<file path="src/rtl/key_mailbox_ctrl_if.sv">
// Producer/consumer PicoBlaze port bundle for the key mailbox.
// master = the two cores (testbench side), slave = key_mailbox_ctrl.
interface key_mailbox_ctrl_if;
    logic [7:0] prod_port_id;
    logic [7:0] prod_out_port;
    logic       prod_write_strobe;
    logic       prod_read_strobe;
    logic [7:0] prod_in_port;
    logic [7:0] cons_port_id;
    logic [7:0] cons_out_port;
    logic       cons_write_strobe;
    logic       cons_read_strobe;
    logic [7:0] cons_in_port;
    logic       cons_interrupt;
    logic       cons_interrupt_ack;

    modport master (
        output prod_port_id, prod_out_port, prod_write_strobe, prod_read_strobe,
        output cons_port_id, cons_out_port, cons_write_strobe, cons_read_strobe,
        output cons_interrupt_ack,
        input  prod_in_port, cons_in_port, cons_interrupt
    );

    modport slave (
        input  prod_port_id, prod_out_port, prod_write_strobe, prod_read_strobe,
        input  cons_port_id, cons_out_port, cons_write_strobe, cons_read_strobe,
        input  cons_interrupt_ack,
        output prod_in_port, cons_in_port, cons_interrupt
    );
endinterface

</file>
<file path="src/rtl/key_mailbox_ctrl.sv">
// Key-byte FIFO + consumer interrupt sequencer between producer and cipher PicoBlaze cores.
// in_port reads have 1-cycle registered latency; no backpressure: a push into a full FIFO is dropped and flagged.
// Define KEYMBOX_DROP_CNT_EN to build the 8-bit saturating drop counter read on DROP_PORT.
module key_mailbox_ctrl #(
    parameter int         DEPTH         = 4,
    parameter int         IRQ_THRESHOLD = 1,
    parameter logic [7:0] KEY_PORT      = 8'h01,
    parameter logic [7:0] STATUS_PORT   = 8'h02,
    parameter logic [7:0] CTRL_PORT     = 8'h04,
    parameter logic [7:0] DROP_PORT     = 8'h08
) (
    input  logic              clk,
    input  logic              reset,
    key_mailbox_ctrl_if.slave mb
);
    localparam int AW = (DEPTH > 1) ? $clog2(DEPTH) : 1;
    localparam int CW = AW + 1;
    localparam logic [CW-1:0] FULL_CNT = CW'(DEPTH);
    localparam logic [CW-1:0] THR_CNT  = CW'(IRQ_THRESHOLD);

    typedef enum logic [1:0] {IRQ_IDLE, IRQ_PEND, IRQ_SERVICE} irq_state_t;

    logic [7:0]    mem [DEPTH];
    logic [AW-1:0] rd_ptr, wr_ptr;
    logic [CW-1:0] count, count_nxt;
    logic          ovf, unf, irq_en, irq_en_nxt;
    irq_state_t    irq_state;
    logic          push_req, pop_req, ctrl_wr, flush, clr;
    logic          empty, full, push_ok, pop_ok, drop;
    logic [7:0]    head, status, drop_rd;
    logic          unused_inputs;

    assign unused_inputs = ^{mb.prod_read_strobe, mb.cons_out_port[7:3]};

    always_comb begin
        push_req   = mb.prod_write_strobe && (mb.prod_port_id == KEY_PORT);
        pop_req    = mb.cons_read_strobe  && (mb.cons_port_id == KEY_PORT);
        ctrl_wr    = mb.cons_write_strobe && (mb.cons_port_id == CTRL_PORT);
        flush      = ctrl_wr && mb.cons_out_port[2];
        clr        = ctrl_wr && mb.cons_out_port[1];
        empty      = (count == '0);
        full       = (count == FULL_CNT);
        pop_ok     = pop_req && !empty;
        // A pop frees the slot, so a full FIFO still accepts a same-cycle push
        push_ok    = push_req && (!full || pop_ok) && !flush;
        drop       = push_req && full && !pop_req;
        count_nxt  = count;
        if (flush)
            count_nxt = '0;
        else if (push_ok && !pop_ok)
            count_nxt = count + CW'(1);
        else if (!push_ok && pop_ok)
            count_nxt = count - CW'(1);
        irq_en_nxt = ctrl_wr ? mb.cons_out_port[0] : irq_en;
        head       = empty ? 8'h00 : mem[rd_ptr];
        status     = {4'(count), unf, ovf, full, empty};
    end

    always_ff @(posedge clk) begin
        if (push_ok)
            mem[wr_ptr] <= mb.prod_out_port;
    end

`ifdef KEYMBOX_DROP_CNT_EN
    logic [7:0] drop_cnt;

    always_ff @(posedge clk) begin
        if (reset || clr)
            drop_cnt <= 8'h00;
        else if (drop && (drop_cnt != 8'hFF))
            drop_cnt <= drop_cnt + 8'h01;
    end

    assign drop_rd = drop_cnt;
`else
    assign drop_rd = 8'h00;
`endif

    always_ff @(posedge clk) begin
        if (reset) begin
            rd_ptr            <= '0;
            wr_ptr            <= '0;
            count             <= '0;
            ovf               <= 1'b0;
            unf               <= 1'b0;
            irq_en            <= 1'b1;
            irq_state         <= IRQ_IDLE;
            mb.cons_interrupt <= 1'b0;
            mb.prod_in_port   <= 8'h00;
            mb.cons_in_port   <= 8'h00;
        end else begin
            if (flush) begin
                rd_ptr <= '0;
                wr_ptr <= '0;
            end else begin
                if (push_ok) wr_ptr <= wr_ptr + AW'(1);
                if (pop_ok)  rd_ptr <= rd_ptr + AW'(1);
            end
            count  <= count_nxt;
            ovf    <= clr ? 1'b0 : (ovf | drop);
            unf    <= clr ? 1'b0 : (unf | (pop_req && empty));
            irq_en <= irq_en_nxt;

            mb.prod_in_port <= (mb.prod_port_id == STATUS_PORT) ? status : 8'h00;
            if (mb.cons_port_id == KEY_PORT)
                mb.cons_in_port <= head;
            else if (mb.cons_port_id == STATUS_PORT)
                mb.cons_in_port <= status;
            else if (mb.cons_port_id == DROP_PORT)
                mb.cons_in_port <= drop_rd;
            else
                mb.cons_in_port <= 8'h00;

            // Decisions use post-update count/irq_en so the interrupt follows the push edge directly
            case (irq_state)
                IRQ_IDLE: begin
                    if (irq_en_nxt && (count_nxt >= THR_CNT)) begin
                        irq_state         <= IRQ_PEND;
                        mb.cons_interrupt <= 1'b1;
                    end
                end
                IRQ_PEND: begin
                    if (mb.cons_interrupt_ack) begin
                        irq_state         <= IRQ_SERVICE;
                        mb.cons_interrupt <= 1'b0;
                    end else if (!irq_en_nxt || flush) begin
                        irq_state         <= IRQ_IDLE;
                        mb.cons_interrupt <= 1'b0;
                    end
                end
                IRQ_SERVICE: begin
                    if (count_nxt == '0)
                        irq_state <= IRQ_IDLE;
                end
                default: begin
                    irq_state         <= IRQ_IDLE;
                    mb.cons_interrupt <= 1'b0;
                end
            endcase
        end
    end
endmodule

</file>
<file path="src/flat_wrapper.sv">
// flat-port wrapper written by rule: the top's interface ports become plain ports
module key_mailbox_ctrl_flat 
#(
    parameter int         DEPTH         = 4,
    parameter int         IRQ_THRESHOLD = 1,
    parameter logic [7:0] KEY_PORT      = 8'h01,
    parameter logic [7:0] STATUS_PORT   = 8'h02,
    parameter logic [7:0] CTRL_PORT     = 8'h04,
    parameter logic [7:0] DROP_PORT     = 8'h08
)
  (clk, reset, mb_prod_port_id, mb_prod_out_port, mb_prod_write_strobe, mb_prod_read_strobe, mb_cons_port_id, mb_cons_out_port, mb_cons_write_strobe, mb_cons_read_strobe, mb_cons_interrupt_ack, mb_prod_in_port, mb_cons_in_port, mb_cons_interrupt);
  key_mailbox_ctrl_if mb_i ();
  input  logic clk;
  input  logic reset;
  input wire logic [$bits(mb_i.prod_port_id)-1:0] mb_prod_port_id;
  input wire logic [$bits(mb_i.prod_out_port)-1:0] mb_prod_out_port;
  input wire logic [$bits(mb_i.prod_write_strobe)-1:0] mb_prod_write_strobe;
  input wire logic [$bits(mb_i.prod_read_strobe)-1:0] mb_prod_read_strobe;
  input wire logic [$bits(mb_i.cons_port_id)-1:0] mb_cons_port_id;
  input wire logic [$bits(mb_i.cons_out_port)-1:0] mb_cons_out_port;
  input wire logic [$bits(mb_i.cons_write_strobe)-1:0] mb_cons_write_strobe;
  input wire logic [$bits(mb_i.cons_read_strobe)-1:0] mb_cons_read_strobe;
  input wire logic [$bits(mb_i.cons_interrupt_ack)-1:0] mb_cons_interrupt_ack;
  output wire logic [$bits(mb_i.prod_in_port)-1:0] mb_prod_in_port;
  output wire logic [$bits(mb_i.cons_in_port)-1:0] mb_cons_in_port;
  output wire logic [$bits(mb_i.cons_interrupt)-1:0] mb_cons_interrupt;
  assign mb_i.prod_port_id = mb_prod_port_id;
  assign mb_i.prod_out_port = mb_prod_out_port;
  assign mb_i.prod_write_strobe = mb_prod_write_strobe;
  assign mb_i.prod_read_strobe = mb_prod_read_strobe;
  assign mb_i.cons_port_id = mb_cons_port_id;
  assign mb_i.cons_out_port = mb_cons_out_port;
  assign mb_i.cons_write_strobe = mb_cons_write_strobe;
  assign mb_i.cons_read_strobe = mb_cons_read_strobe;
  assign mb_i.cons_interrupt_ack = mb_cons_interrupt_ack;
  assign mb_prod_in_port = mb_i.prod_in_port;
  assign mb_cons_in_port = mb_i.cons_in_port;
  assign mb_cons_interrupt = mb_i.cons_interrupt;
  key_mailbox_ctrl #(.DEPTH(DEPTH), .IRQ_THRESHOLD(IRQ_THRESHOLD), .KEY_PORT(KEY_PORT), .STATUS_PORT(STATUS_PORT), .CTRL_PORT(CTRL_PORT), .DROP_PORT(DROP_PORT)) u_core (.clk(clk), .reset(reset), .mb(mb_i));
endmodule
</file>
<file path="config.mk">
export PLATFORM = asap7
export DESIGN_NAME = key_mailbox_ctrl_flat
export DESIGN_NICKNAME = d
export VERILOG_FILES = /design/src/rtl/key_mailbox_ctrl_if.sv /design/src/rtl/key_mailbox_ctrl.sv /design/src/flat_wrapper.sv
export SDC_FILE = /design/constraint.sdc
export NUM_CORES = 1
export LEC_CHECK = 0
export ABC_AREA = 1
export BUFFER_PORTS_ARGS = -buffer_cell BUFx4_ASAP7_75t_R
export CAP_MARGIN = 20
export CELL_PAD_IN_SITES_DETAIL_PLACEMENT = 1
export CELL_PAD_IN_SITES_GLOBAL_PLACEMENT = 2
export CORE_ASPECT_RATIO = 0.7
export CORE_UTILIZATION = 33
export CORNER = WC
export DETAILED_ROUTE_END_ITERATION = 10
export GPL_TIMING_DRIVEN = 0
export PLACE_DENSITY = 0.79
export RECOVER_POWER = 100
export SLEW_MARGIN = 20
export SYNTH_ARGS = -nofsm -noshare
export SYNTH_HDL_FRONTEND = slang
export SYNTH_SLANG_ARGS = --single-unit
</file>
<file path="constraint.sdc">
# times in ps, capacitances in fF
create_clock -name clk -period 450 [get_ports clk]
set_input_delay 0 -clock clk [delete_from_list [all_inputs] [get_ports clk]]
set_output_delay 0 -clock clk [all_outputs]
set_load 1 [all_outputs]
</file>
==> summary.txt <==
Count of cell types in the netlist - 32
CP Class - reg -> reg
Synth Flop Type - DFFHQNx1
Area of the core - 136 µm²
Leakage - 855 nW
Power share of the clock group - 43.0%
Worst slew margin - 66.9%
Adder-cell share of the synthesized area - 0%
Ys Warns - 1
Area leader, netlist - DFFHQNx1
Internal power - 0.000212 W
Power density cells - 4640 nW/µm²
Clock-pin slew on the worst setup and hold paths - 31 ps
Register area share after synthesis - 39.7%
Die Span X - 16.0 µm
Top-area cell type share of the netlist area - 39.7%
Ant diodes - 0
Global-route wire length before repair - 1500 µm
# clock sinks - 62
Post-route setup slack - 13.9 ps
Clock Path Buffers - 2
Antenna viol nets, final - 0
Outcome - finished, final reports clean
Sum Neg Setup Slack - 0 ps
Max Cap Violations - 0
Detail Placement HPWL - 699 µm
CTS buffer count - 9
Sequential Power Share - 48.5%
Largest net degree at the start of global routing - 12
Vias in the first global route - 3164
Site Rows - 36
Routability cong. - 0.541
Dpl cells - 478
Hold_ws - 2.12 ps
Reg2Reg Setup Slack - 14 ps
Critical Path Start Type - flop
Synth Instances - 359
Routed wire length per instance - 1.72 µm
Fin Clk Skew - 5.37 ps
Layout Utilization - 43.0%
Ranking of synthesized cells by area - DFFHQNx1 40%, AO21x1 12%, NOR2x1 11%, AOI21x1 4.6%, INVx1 4.1%
Fillers - 871
Asr flop ratio synth - 0%
Main combinational cell family by area after synthesis - simple AND/OR/NAND/NOR gates
Finish-stage setup viols - 0
Final worst path period share - 96.9%
Vias per inst - 5.94
DRT iter0 DRCs - 27
Hold violation count in the final report - 0
Layout area overhead - 28.4%
Overall routed net length - 936 µm
Initial cell density of the core - 33.5%
Crit path DAT - 507 ps
Fin nets - 505
GRT Resource Usage Total - 6.39%
Fin cells - 543
Max-slew violations - 0
Post-synth top cells - 62 x AO21x1, 62 x DFFHQNx1, 56 x NOR2x1
GRT overflow - 0
Worst Path Required - 521 ps
Die footprint - 190 µm²
Post-synthesis simple-gate area fraction - 28.3%
Setup WS pre-CTS - -32.4 ps
Actual slew at the worst max-slew pin - 106 ps
Syn_area_per_cell - 0.127 µm²
Crit path max fanout - 7
Htree depth - 3
Comb power frac - 8.5%
Multi-input gate area - 22.8 µm²
Compound-gate portion of the synthesized area - 21.3%
Syn Nets - 398
I/O pins - 56
Root buf cell - BUFx4
Mapped Area - 45.5 µm²
Fraction of layout cells with a size suffix above 1 - 36.1%
Psw - 0.0000579 W
CTS tree - built
Period minus WS final - 436 ps
Register Area - 18.1 µm²
XOR/XNOR Fraction of Synth Area - 0.353%
Crit end category - flop
Switching part of the total - 21.3%
Yosys reg bits - 62
Port Buf Inserts - 47
First drt pass iteration count - 3
Vias - 3225
Fmax achieved - 2290 MHz
Clock Latency Late Sink - 92 ps
Hold Path Class - in -> reg
Peak supply drop - 1900 µV
DRC - 0
Die height - 11.8 µm
RSZ-0062 raised after global routing - yes
state kept, by name, indices dropped and copies added (netlist names), 2 cells and up, named ones only:
signal / count
u_core.mem: 32
u_core.mb.cons_in_port: 8
u_core.mb.prod_in_port: 7
u_core.count: 3
u_core.irq_state: 2
u_core.rd_ptr: 2
u_core.wr_ptr: 2
power by group through the flow:
stage	sequential [W]	combinational (W)	clock, W
floorplan	0.000136	0.0000111	0
global placement	0.000136	0.0000198	0
detailed placement	0.000136	0.0000200	0
CTS	0.000131	0.0000229	0.000119
global route	0.000131	0.0000244	0.000123
finish	0.000131	0.0000231	0.000117
metal layers:
layer	up-vias	track usage (%)	routed length, µm
M7	-	0	0
M6	0	0	0
M5	0	1.85	39
M4	38	2.84	67
M3	135	11.6	401
M2	1685	15.1	427
M1	1367	-	-
kinds of logic after synthesis:
group | Yosys count
AND/OR/NAND/NOR | 126
AO/OA/AOI/OAI | 100
buffers and inverters | 69
flip-flops | 62
XOR/XNOR | 1
other | 1
worst paths after layout:
path	startpoint	end	cells after the start
setup / recovery	u_core.count[0]	u_core.mb.cons_interrupt	11
setup reg to reg	u_core.count[0]	u_core.mb.cons_interrupt	11
hold / removal	mb_cons_read_strobe	u_core.unf	4
hold reg to reg	u_core.mb.cons_interrupt	u_core.mb.cons_interrupt	1
through the flow:
stage,instance area [µm²],total power [W]
floorplan,45.6,0.000147
global placement,52.5,0.000156
detailed placement,52.5,0.000156
CTS,57.3,0.000273
global route,58.4,0.000279
finish,58.4,0.000271
final cells by class:
cell class | count | area share (%)
Timing Repair Buffer | 96 | 14.5
Tap cell | 72 | 3.60
Clock inverter | 3 | 0.375
Multi-Input combinational cell | 227 | 39.1
Sequential cell | 62 | 31.0
Tie cell | 1 | 0.0749
Clock buffer | 13 | 3.37
Buffer | 21 | 4.19
Inverter | 48 | 3.80
critical path: stages, from the launching register on:
cell and delay (ps):
DFFHQNx1 89, BUFx6f 36, AND3x4 41, INVx2 12, AOI21x1 30, NOR2x2 38, AOI21x1 32, OR2x2 40
AOI21x1 21, AOI21x1 33, OAI21x1 22, AOI21x1 19
placed cells by master, fill, tap and decap left out, drive strengths merged, types with 3 or more instances in the layout:
| master | n |
|---|---|
| BUF | 130 |
| OR3 | 3 |
| NOR3 | 3 |
| NAND3 | 9 |
| NAND2 | 25 |
| DFFHQN | 62 |
| AOI21 | 18 |
| OA21 | 4 |
| OAI21 | 5 |
| NOR2 | 63 |
| AND3 | 14 |
| INV | 51 |
| AO32 | 5 |
| AO21 | 68 |
| AND2 | 6 |
what timing repair did:
action / in CTS / in global routing
hold endpoints to repair: 54 / 2
setup endpoints to repair: 20 / 2
gates resized for setup: 0 / 2
hold buffers: 26 / 2
pin swaps: 2 / 5
setup buffers: 10 / 10
cloned: 0 / 1
No activity file was read; power rests on OpenSTA's default activity.
